File: config.mk
export PLATFORM = asap7
export DESIGN_NAME = mips_run_controller
export DESIGN_NICKNAME = d
export VERILOG_FILES = /design/src/rtl/mips_run_controller.sv
export SDC_FILE = /design/constraint.sdc
export NUM_CORES = 1
export LEC_CHECK = 0
export ABC_CLOCK_PERIOD_IN_PS = 370
export BUFFER_PORTS_ARGS = -buffer_cell BUFx2_ASAP7_75t_R
export CORE_MARGIN = 1
export CORE_UTILIZATION = 53
export CORNER = TC
export DETAILED_ROUTE_END_ITERATION = 8
export PLACE_DENSITY_LB_ADDON = 0.08
export REMOVE_ABC_BUFFERS = 1
export SYNTH_ARGS = -nofsm -noshare
export SYNTH_HDL_FRONTEND = slang
export SYNTH_SLANG_ARGS = --single-unit
File: constraint.sdc
# times in ps, capacitances in fF
create_clock -name Clk -period 370 [get_ports Clk]
set_input_delay 37 -clock Clk [delete_from_list [all_inputs] [get_ports Clk]]
set_output_delay 37 -clock Clk [all_outputs]
set_load 0.5 [all_outputs]
File: src/rtl/mips_run_controller.sv
// Run sequencer for the MIPS pipelined core: holds the core in reset, models pipeline
// occupancy to count retirements, and flags Done. Optional watchdog: RUN_CTRL_TIMEOUT_EN.
module mips_run_controller #(
  parameter int PIPE_DEPTH     = 5,
  parameter int CNT_W          = 16,
  parameter int HOLD_CYCLES    = 1,
  parameter int TIMEOUT_CYCLES = 64
) (
  input  logic             Clk,
  input  logic             Reset,
  input  logic             Start,
  input  logic [CNT_W-1:0] Target_Instr,
  input  logic             Stall,
  input  logic             Bubble,
  output logic             Core_Reset,
  output logic             Busy,
  output logic             Done,
  output logic             Retire,
  output logic [CNT_W-1:0] Cycle_Count,
  output logic [CNT_W-1:0] Retired_Count,
  output logic             Timeout
);

  localparam int VW = PIPE_DEPTH - 1;
  localparam int HW = (HOLD_CYCLES > 1) ? $clog2(HOLD_CYCLES) : 1;
  localparam logic [HW-1:0] HOLD_LAST = HW'(HOLD_CYCLES - 1);

  if (PIPE_DEPTH < 2 || HOLD_CYCLES < 1 || TIMEOUT_CYCLES < 1) begin : g_bad_cfg
    $error("mips_run_controller: illegal parameter setting");
  end

  typedef enum logic [1:0] {IDLE, HOLD, RUN, DONE} state_t;

  state_t           state, state_nxt;
  logic [VW-1:0]    v;
  logic [VW:0]      v_shift;
  logic [CNT_W-1:0] target_q, issued, cycle_q, retired_q;
  logic [HW-1:0]    hold_cnt;
  logic             busy_q, done_q, core_run_q;
  logic             inject, retire, last_retire, hold_entry, run_entry, wd_expire;

  function automatic logic [CNT_W-1:0] sat_inc(input logic [CNT_W-1:0] x);
    return (&x) ? x : x + 1'b1;
  endfunction

  assign inject      = (state == RUN) && !Stall && !Bubble && (issued < target_q);
  assign retire      = (state == RUN) && !Stall && v[VW-1];
  assign last_retire = retire && ((retired_q + 1'b1) == target_q);
  assign hold_entry  = (state_nxt == HOLD) && (state != HOLD);
  assign run_entry   = (state_nxt == RUN) && (state != RUN);
  // Concatenate then drop the WB bit so a one-stage vector still elaborates.
  assign v_shift     = {v, inject};

`ifdef RUN_CTRL_TIMEOUT_EN
  localparam int WW = $clog2(TIMEOUT_CYCLES + 1);
  logic [WW-1:0] wd;
  logic          timeout_q;

  assign wd_expire = (state == RUN) && !retire && (wd == WW'(TIMEOUT_CYCLES - 1));

  always_ff @(posedge Clk) begin
    if (Reset) begin
      wd        <= '0;
      timeout_q <= 1'b0;
    end else begin
      if (hold_entry)     timeout_q <= 1'b0;
      else if (wd_expire) timeout_q <= 1'b1;
      if (run_entry || retire) wd <= '0;
      else if (state == RUN)   wd <= wd + 1'b1;
    end
  end

  assign Timeout = timeout_q;
`else
  assign wd_expire = 1'b0;
  assign Timeout   = 1'b0;
`endif

  always_comb begin
    state_nxt = state;
    case (state)
      IDLE: if (Start) state_nxt = HOLD;
      HOLD: if (hold_cnt == HOLD_LAST) state_nxt = (target_q == '0) ? DONE : RUN;
      RUN:  if (last_retire || wd_expire) state_nxt = DONE;
      DONE: if (Start) state_nxt = HOLD;
      default: state_nxt = IDLE;
    endcase
  end

  always_ff @(posedge Clk) begin
    if (Reset) begin
      state      <= IDLE;
      busy_q     <= 1'b0;
      done_q     <= 1'b0;
      core_run_q <= 1'b0;
    end else begin
      state      <= state_nxt;
      busy_q     <= (state_nxt == HOLD) || (state_nxt == RUN);
      done_q     <= (state_nxt == DONE);
      core_run_q <= (state_nxt == RUN) || (state_nxt == DONE);
    end
  end

  // Target is only consulted after HOLD entry, so it needs no reset.
  always_ff @(posedge Clk) begin
    if (hold_entry) target_q <= Target_Instr;
  end

  always_ff @(posedge Clk) begin
    if (Reset || hold_entry) begin
      v         <= '0;
      issued    <= '0;
      cycle_q   <= '0;
      retired_q <= '0;
      hold_cnt  <= '0;
    end else begin
      if (state == HOLD) hold_cnt <= hold_cnt + 1'b1;
      if (state == RUN) begin
        cycle_q <= sat_inc(cycle_q);
        if (!Stall) begin
          v <= v_shift[VW-1:0];
          if (inject)   issued    <= issued + 1'b1;
          if (v[VW-1])  retired_q <= retired_q + 1'b1;
        end
      end
    end
  end

  assign Core_Reset    = core_run_q;
  assign Busy          = busy_q;
  assign Done          = done_q;
  assign Retire        = retire;
  assign Cycle_Count   = cycle_q;
  assign Retired_Count = retired_q;

endmodule

==> reports/metrics.yaml, run 1 <==
hold_ws_ps: 3.59
ys.flop_type: "DFFHQNx1"
avgSynthCellArea_um2: 0.126
drive_gt1_frac: 0.442
max_stage_delay_ps: 61
finalSetupViolCount: 1
hpwl_um: 792
crit_required_ps: 423
period_share: 1.00
crit_fanout: 7
dr.pass1.iters: 2
syn-cell-area_um2: 57.8
stdcell_area_um2: 70.9
ioPinCount: 58
vias_per_cell: 6.52
wl_per_cell_um: 1.62
skew_ps: 6.88
p_leak_nw: 69.4
synth-async-reset-ratio: 0
grt_util_all_layers: 0.0872
drc: 0
ys_warn_count: 1
die_w_um: 12.4
maxSlewViolCount: 0
core_um2: 106
cp_slowest_cell: "DFFHQNx1"
arrival_ps: 424
end_kind: "flip-flop"
violations: "negative setup slack"
clock-sinks: 73
port_buffers: 56
grt_max_degree: 34
cts_buffers: 9
drtIter0Drc: 62
hold_violations: 0
power_density_mw_per_mm2: 9590
die-area_um2: 155
outcome: "finished, violations left"
htree_levels: 3
path_class: "flip-flop to flip-flop"
drtAntennaViolNets: 0
netlist-cell-type-count: 35
dpl_cell_area_um2: 66.2
timing.critical_path.mode_cell: "AND5x1"
netlist_instances: 458
std_cell_rows: 38
ys_seq_area_frac: 0.368
cts_tree: "done"
crit_chain: "OR4x2 -> OR4x1 -> XNOR2x2 -> AND5x1 -> AND5x1 -> AND4x1 -> OR2x2 -> AND3x2"
clk_latency_ps: 67
cap_violations: 0
final_cell_mix: "BUFx2, DFFHQNx1, INVx1, BUFx3"
routedLengthm2_um: 431
timing.slew.headroom: 0.661
rsz0062_at_grt: "yes"
max_freq_mhz: 2700
start_util: 0.544
via_count: 4291
worstSetupStartpointType: "flip-flop"
clock_path_buffers: 2
worst_hold_path_type: "input pin to flip-flop"
nets: 598
fp.dieH_um: 12.4
grt_pass1_wl_um: 1770
grt_pass1_vias: 4105
diodes: 0
grt_overflow: 0
wl_m3_um: 522
dr_wl_m4_um: 77
area_growth_pct: 22.7
finalCriticalPeriod_ps: 371
routed_wl_um: 1070
cts_root_buffer: "BUFx2"
gp_congestion: 0.555
ys_ff_latch: 73
setup_ws_ps: -0.833
layout_commonest_cell: "BUFx2"
peakVddDrop_v: 0.00462
clk_pin_slew_ps: 40
tightest_slew_ps: 109
metal layers:
layer  track usage  share of wire  vias to the layer above
M1               -              -                     1784
M2           0.198           0.40                     2319
M3           0.172           0.49                      155
M4          0.0263          0.072                       33
M5          0.0302          0.032                        0
M6               0              0                        0
M7               0              0                        -
through the flow:
step | util | setup TNS [ps] | std cells | setup WS (ps) | total power (W)
3_5_place_dp | 0.623 | -6.60 | 610 | -6.60 | 0.000496
2_1_floorplan | - | -5246 | 435 | -130 | 0.000455
3_3_place_gp | 0.623 | -2.57 | 610 | -2.57 | 0.000495
4_1_cts | 0.657 | -3.36 | 644 | -3.36 | 0.000680
5_1_grt | 0.667 | -19.4 | 658 | -13.0 | 0.000701
6_report | 0.667 | -0.833 | 658 | -0.833 | 0.000680
synth_stat cells (3+ instances only):
cell type	number	area (um^2)
XNOR2x2	33	5.29
OAI21x1	22	2.57
OA211x2	28	3.27
BUFx2	20	1.46
INVx1	62	2.71
AND2x2	14	1.22
NOR2x1	26	2.27
AO22x1	6	0.787
OR5x1	3	0.350
XOR2x2	3	0.481
NAND2x1	21	1.84
OA21x2	7	0.714
OR2x2	19	1.66
AO21x1	25	2.19
DFFHQNx1	73	21.3
AND4x1	5	0.510
AOI21x1	3	0.350
AND5x1	3	0.350
OR3x1	33	2.89
OR4x1	12	1.22
AND3x1	21	1.84
cell type report:
| cell class | instances | area [um^2] |
|---|---|---|
| multi-input cells | 298 | 32.0 |
| well taps | 76 | 2.22 |
| clock inverters | 2 | 0.423 |
| tie cells | 1 | 0.0437 |
| flip-flops and latches | 73 | 21.3 |
| repair buffers | 131 | 10.3 |
| fillers | 598 | 35.4 |
| clock buffers | 14 | 1.91 |
| inverters | 63 | 2.77 |
flip-flops by register name (all words and copies together), names as in the netlist:
signal,cells
v,4
Done,1
target_q,16
state,2
Retired_Count,16
Cycle_Count,16
issued,16
Busy,1
hold_cnt,1
where the power goes:
part	total [W]	internal (W)	leakage [nW]	switching [W]
clock	0.000190	0.0000999	2.83	0.0000900
sequential	0.000301	0.000271	16.2	0.0000294
combinational	0.000189	0.000106	50.4	0.0000831
worst paths after layout:
kind | from | to | slack, ps | cells after the start
setup reg to reg | Retired_Count[3] | state[0] | -0.8 | 8
hold / removal | Target_Instr[14] | target_q[14] | 4 | 3
setup / recovery | Retired_Count[3] | state[0] | -0.8 | 8
hold reg to reg | Cycle_Count[11] | Cycle_Count[11] | 63 | 1
cell families (layout without fill, tap and decap cells):
group	count (synthesis)	count (layout)	synth area share
AOI/OAI and AO/OA	101	101	0.198
buffers and inverters	86	210	0.0786
adders and majority gates	1	1	0.00227
DFF	73	73	0.368
other	1	1	0.000756
and+or+nand+nor	159	159	0.249
xor gates and xnor gates	37	37	0.103
worst max-delay path, delay by kind of cell (launching register included):
kind | cells | cell delay, ps
AND/OR/NAND/NOR | 7 | 264
flip-flops | 1 | 61
XOR/XNOR | 1 | 31
timing repair:
action	CTS	global route
cloned	0	0
gates resized for setup	0	1
hold buffers	17	13
endpoints found under the hold margin	19	13
setup buffers	1	1
endpoints found under the setup margin	2	2
pin swaps	8	6
Power figures use the tool's default switching activity.
==> inputs of run 2 (changes only) <==
--- a/config.mk
+++ b/config.mk
@@ -11,7 +11,7 @@
 export CORE_UTILIZATION = 53
 export CORNER = TC
 export DETAILED_ROUTE_END_ITERATION = 8
-export PLACE_DENSITY_LB_ADDON = 0.08
+export PLACE_DENSITY = 0.78
 export REMOVE_ABC_BUFFERS = 1
 export SYNTH_ARGS = -nofsm -noshare
 export SYNTH_HDL_FRONTEND = slang
==> reports/metrics.yaml, run 2 (synthesis results as in run 1) <==
routedLengthm2_um: 417
period_share: 0.995
pre_cts_slack_ps: -5.24
hold_start: "Target_Instr[8]"
worst_hold_path_type: "input pin to flip-flop"
drtIter0Drc: 114
via_count: 4241
fillerInstances: 557
tns_ps: 0
fp.dieH_um: 12.4
maxSlewViolCount: 0
max_freq_mhz: 2720
dr_wl_m4_um: 84
path_class: "flip-flop to flip-flop"
peakVddDrop_v: 0.00588
hold_violations: 0
swShare: 0.302
clk_latency_ps: 65
stdcell_count: 657
die-area_um2: 155
highest_layer: "M5"
r2r_end: "state[0]"
r2r_start: "Retired_Count[2]"
clk_pin_slew_ps: 37
cts_tree: "done"
cts_root_buffer: "BUFx2"
rsz0062_at_grt: "yes"
dr.pass1.iters: 4
p_switching_w: 0.000197
placed_cells: 608
tightest_slew_ps: 116
cap_violations: 0
diodes: 0
grt_util_all_layers: 0.0879
hold_ws_ps: 5.39
timing.slew.headroom: 0.638
crit_required_ps: 422
cts_buffers: 9
drc: 0
fin_util: 0.660
routed_wl_um: 1060
gp_congestion: 0.547
multi_input_area_um2: 32.0
core_um2: 106
regArea_um2: 21.3
drive_gt1_frac: 0.439
clock_path_buffers: 2
arrival_ps: 420
hold_path_depth: 3
rrSetupSlack_ps: 2
wl_m3_um: 520
seqPwrFrac: 0.454
outcome: "finished clean"
port_buffers: 56
hold_path_end: "target_q[8]"
p_leak_nw: 68.3
reg2reg_depth: 8
std_cell_rows: 38
start_util: 0.544
power_density_mw_per_mm2: 9300
crit_fanout: 5
drtAntennaViolNets: 0
htree_levels: 3
ioPinCount: 58
setup_ws_ps: 1.78
p_int_w: 0.000455
finalCriticalPeriod_ps: 368
skew_ps: 6.05
hpwl_um: 805
vias_per_cell: 6.46
combPwrFrac: 0.307
grt_pass1_wl_um: 1780
area_growth_pct: 21.4
clock-sinks: 73
power_frac_clock: 0.240
grt_max_degree: 35
nets: 597
worstSetupStartpointType: "flip-flop"
finalSetupViolCount: 0
final_cell_mix: "BUFx2, DFFHQNx1, INVx1, BUFx3"
layout_commonest_cell: "BUFx2"
grt_overflow: 0
die_w_um: 12.4
end_kind: "flip-flop"
wl_per_cell_um: 1.62
grt_pass1_vias: 4169
## run 2: cell count changes in the layout (fill, tap and decap cells not counted)
| cell | delta |
|---|---|
| BUFx10 | -3 |
| BUFx2 | -2 |
| BUFx3 | +3 |
| BUFx4f | +1 |
| BUFx6f | -1 |
| CKINVDCx5p33 | -1 |
| INVx3 | +3 |
| INVx5 | -1 |
| OR4x1 | +1 |
| OR4x2 | -1 |
## run 2: stage by stage
stage          cell area (um^2)  total power [W]
6_report                   70.2         0.000653
5_1_grt                    70.2         0.000673
4_1_cts                    69.1         0.000650
3_5_place_dp               66.0         0.000500
3_3_place_gp               66.0         0.000497
2_1_floorplan              56.1         0.000455
## run 2: worst max-delay path, stage by stage, from the launching register on
cell	delay, ps
DFFHQNx1	60
OR4x1	55
OR4x1	53
OR3x1	42
XNOR2x1	25
OA222x2	38
AND4x1	33
OR2x2	22
AND3x2	27
## run 2: power groups by stage
stage | registers [W] | logic, W | clock network (W)
finish | 0.000296 | 0.000200 | 0.000156
global route | 0.000298 | 0.000209 | 0.000166
CTS | 0.000296 | 0.000196 | 0.000157
detailed placement | 0.000307 | 0.000192 | 0
global placement | 0.000307 | 0.000190 | 0
floorplan | 0.000312 | 0.000143 | 0
## run 2: cell type report
| type | instances | share of cell area |
|---|---|---|
| Timing Repair Buffer | 130 | 0.146 |
| Tie cell | 1 | 0.000623 |
| Tap cell | 76 | 0.0316 |
| Multi-Input combinational cell | 298 | 0.455 |
| Sequential cell | 73 | 0.303 |
| Clock inverter | 3 | 0.00312 |
| Clock buffer | 13 | 0.0212 |
| Inverter | 63 | 0.0395 |
## run 2: routing by layer
layer,GRT usage,vias to the layer above
M1,-,1783
M2,0.193,2251
M3,0.176,172
M4,0.0303,35
M5,0.0310,0
M6,0,0
M7,0,-
## run 2: repair_timing
| item | 4_1_cts | 5_1_grt |
|---|---|---|
| resized for setup | 0 | 0 |
| setup buffers | 2 | 4 |
| endpoints found under the hold margin | 19 | 10 |
| hold buffers | 17 | 10 |
| pin swaps | 6 | 7 |
| endpoints found under the setup margin | 2 | 4 |
## run 2: worst max-delay path by stage
stage	startpoint	endpoint	slack (ps)	cells after the start
4_1_cts	Retired_Count[0]	state[0]	2	8
6_report	Retired_Count[2]	state[0]	2	8
2_1_floorplan	state[0]	Cycle_Count[3]	-130	6
3_5_place_dp	Retired_Count[3]	state[0]	-5	8
5_1_grt	Retired_Count[3]	state[0]	-6	8
3_3_place_gp	Retired_Count[3]	state[0]	-2	8
==> inputs of run 3 (changes only) <==
--- a/config.mk
+++ b/config.mk
@@ -7,11 +7,12 @@
 export LEC_CHECK = 0
 export ABC_CLOCK_PERIOD_IN_PS = 370
 export BUFFER_PORTS_ARGS = -buffer_cell BUFx2_ASAP7_75t_R
+export CORE_ASPECT_RATIO = 2
 export CORE_MARGIN = 1
 export CORE_UTILIZATION = 53
 export CORNER = TC
 export DETAILED_ROUTE_END_ITERATION = 8
-export PLACE_DENSITY = 0.78
+export PLACE_DENSITY = 0.86
 export REMOVE_ABC_BUFFERS = 1
 export SYNTH_ARGS = -nofsm -noshare
 export SYNTH_HDL_FRONTEND = slang
==> reports/metrics.yaml, run 3 (synthesis results as in run 1) <==
tightest_slew_ps: 72.8
cts_root_buffer: "BUFx4"
grt_pass1_vias: 4331
clk_latency_ps: 65
dr_wl_m4_um: 88
routed_wl_um: 1160
wl_m3_um: 686
end_kind: "flip-flop"
clock-sinks: 73
placed_cells: 645
peakVddDrop_v: 0.00220
dpl_cell_area_um2: 67.4
ioPinCount: 58
grt_max_degree: 34
maxSlewViolCount: 0
htree_levels: 3
cts_buffers: 9
stdcell_area_um2: 70.9
area_growth_pct: 22.6
worstSetupStartpointType: "flip-flop"
clock_path_buffers: 2
die_w_um: 9.39
fp.dieH_um: 16.8
arrival_ps: 419
drtAntennaViolNets: 0
crit_fanout: 5
stdcell_count: 683
skew_ps: 5.84
period_share: 0.993
p_leak_nw: 68.8
tns_ps: 0
hold_violations: 0
drive_gt1_frac: 0.435
routedLengthm2_um: 337
grt_pass1_wl_um: 1880
hpwl_um: 919
vias_per_cell: 6.30
pre_cts_slack_ps: -9.47
core_um2: 107
power_density_mw_per_mm2: 9310
die-area_um2: 157
finalCriticalPeriod_ps: 367
gp_congestion: 0.555
rsz0062_at_grt: "yes"
setup_ws_ps: 2.75
port_buffers: 56
clk_pin_slew_ps: 26
finalSetupViolCount: 0
via_count: 4301
timing.slew.headroom: 0.773
path_class: "flip-flop to flip-flop"
start_util: 0.540
nets: 591
max_freq_mhz: 2720
grt_overflow: 0
grt_util_all_layers: 0.0932
diodes: 0
layout_commonest_cell: "DFFHQNx1"
wl_per_cell_um: 1.70
std_cell_rows: 54
cap_violations: 0
outcome: "finished clean"
final_cell_mix: "DFFHQNx1, BUFx2, INVx1, BUFx3"
drtIter0Drc: 70
drc: 0
cts_tree: "done"
crit_required_ps: 421
worst_hold_path_type: "input pin to flip-flop"
dr.pass1.iters: 3
run 3: cell types whose count changed in the layout (fill, tap and decap cells not counted):
cell / change
BUFx3: +5
INVx3: -1
BUFx2: -21
BUFx6f: +1
OR4x1: -1
BUFx24: -1
BUFx10: +1
INVx5: +1
BUFx4: +9
OR4x2: +1
run 3: metrics by stage:
stage,power [W],utilization,hold WS (ps)
6_report,0.000660,0.662,3.62
5_1_grt,0.000681,0.662,2.45
3_3_place_gp,0.000504,0.630,61.9
3_5_place_dp,0.000508,0.630,62.1
4_1_cts,0.000663,0.658,1.55
2_1_floorplan,0.000455,-,45.2
run 3: path summary, 6_finish.rpt:
check,slack [ps],cells past startpoint,start,endpoint
hold / removal,4,3,Reset,state[0]
hold reg to reg,64,1,Cycle_Count[11],Cycle_Count[11]
setup / recovery,3,9,Retired_Count[3],state[0]
setup reg to reg,3,9,Retired_Count[3],state[0]
run 3: what timing repair did:
item,in CTS,in global routing
hold buffers,15,0
pin swaps,3,8
gates resized for setup,1,0
setup buffers,2,5
cloned,0,0
hold endpoints to repair,15,0
setup endpoints to repair,2,2
run 3: where the power goes:
part           switching (W)  internal, W  total (W)
combinational      0.0000940     0.000111   0.000205
sequential         0.0000232     0.000272   0.000295
clock              0.0000823    0.0000775   0.000160
total               0.000199     0.000461   0.000660
run 3: cell type report:
class | count | area, um^2
Multi-Input combinational cell | 298 | 32.0
Sequential cell | 73 | 21.3
Tap cell | 108 | 3.15
Tie cell | 1 | 0.0437
Timing Repair Buffer | 124 | 9.93
Inverter | 63 | 2.77
Clock buffer | 13 | 1.52
Fill cell | 542 | 36.2
Clock inverter | 3 | 0.248
run 3: per-layer routing:
layer	vias to the layer above	track usage	share of wire
M2	2285	0.152	0.29
M1	1770	-	-
M7	-	0	0
M4	41	0.0311	0.076
M5	0	0.0355	0.039
M6	0	0	0
M3	205	0.227	0.59
run 3: worst max-delay path, cell delays in order (launching register included):
cell and delay (ps):
DFFHQNx1 57, OR4x2 56, BUFx3 23, BUFx3 20
OR3x1 36, XNOR2x2 33, AND5x1 42, AND4x1 34
OR2x2 23, AND3x2 27
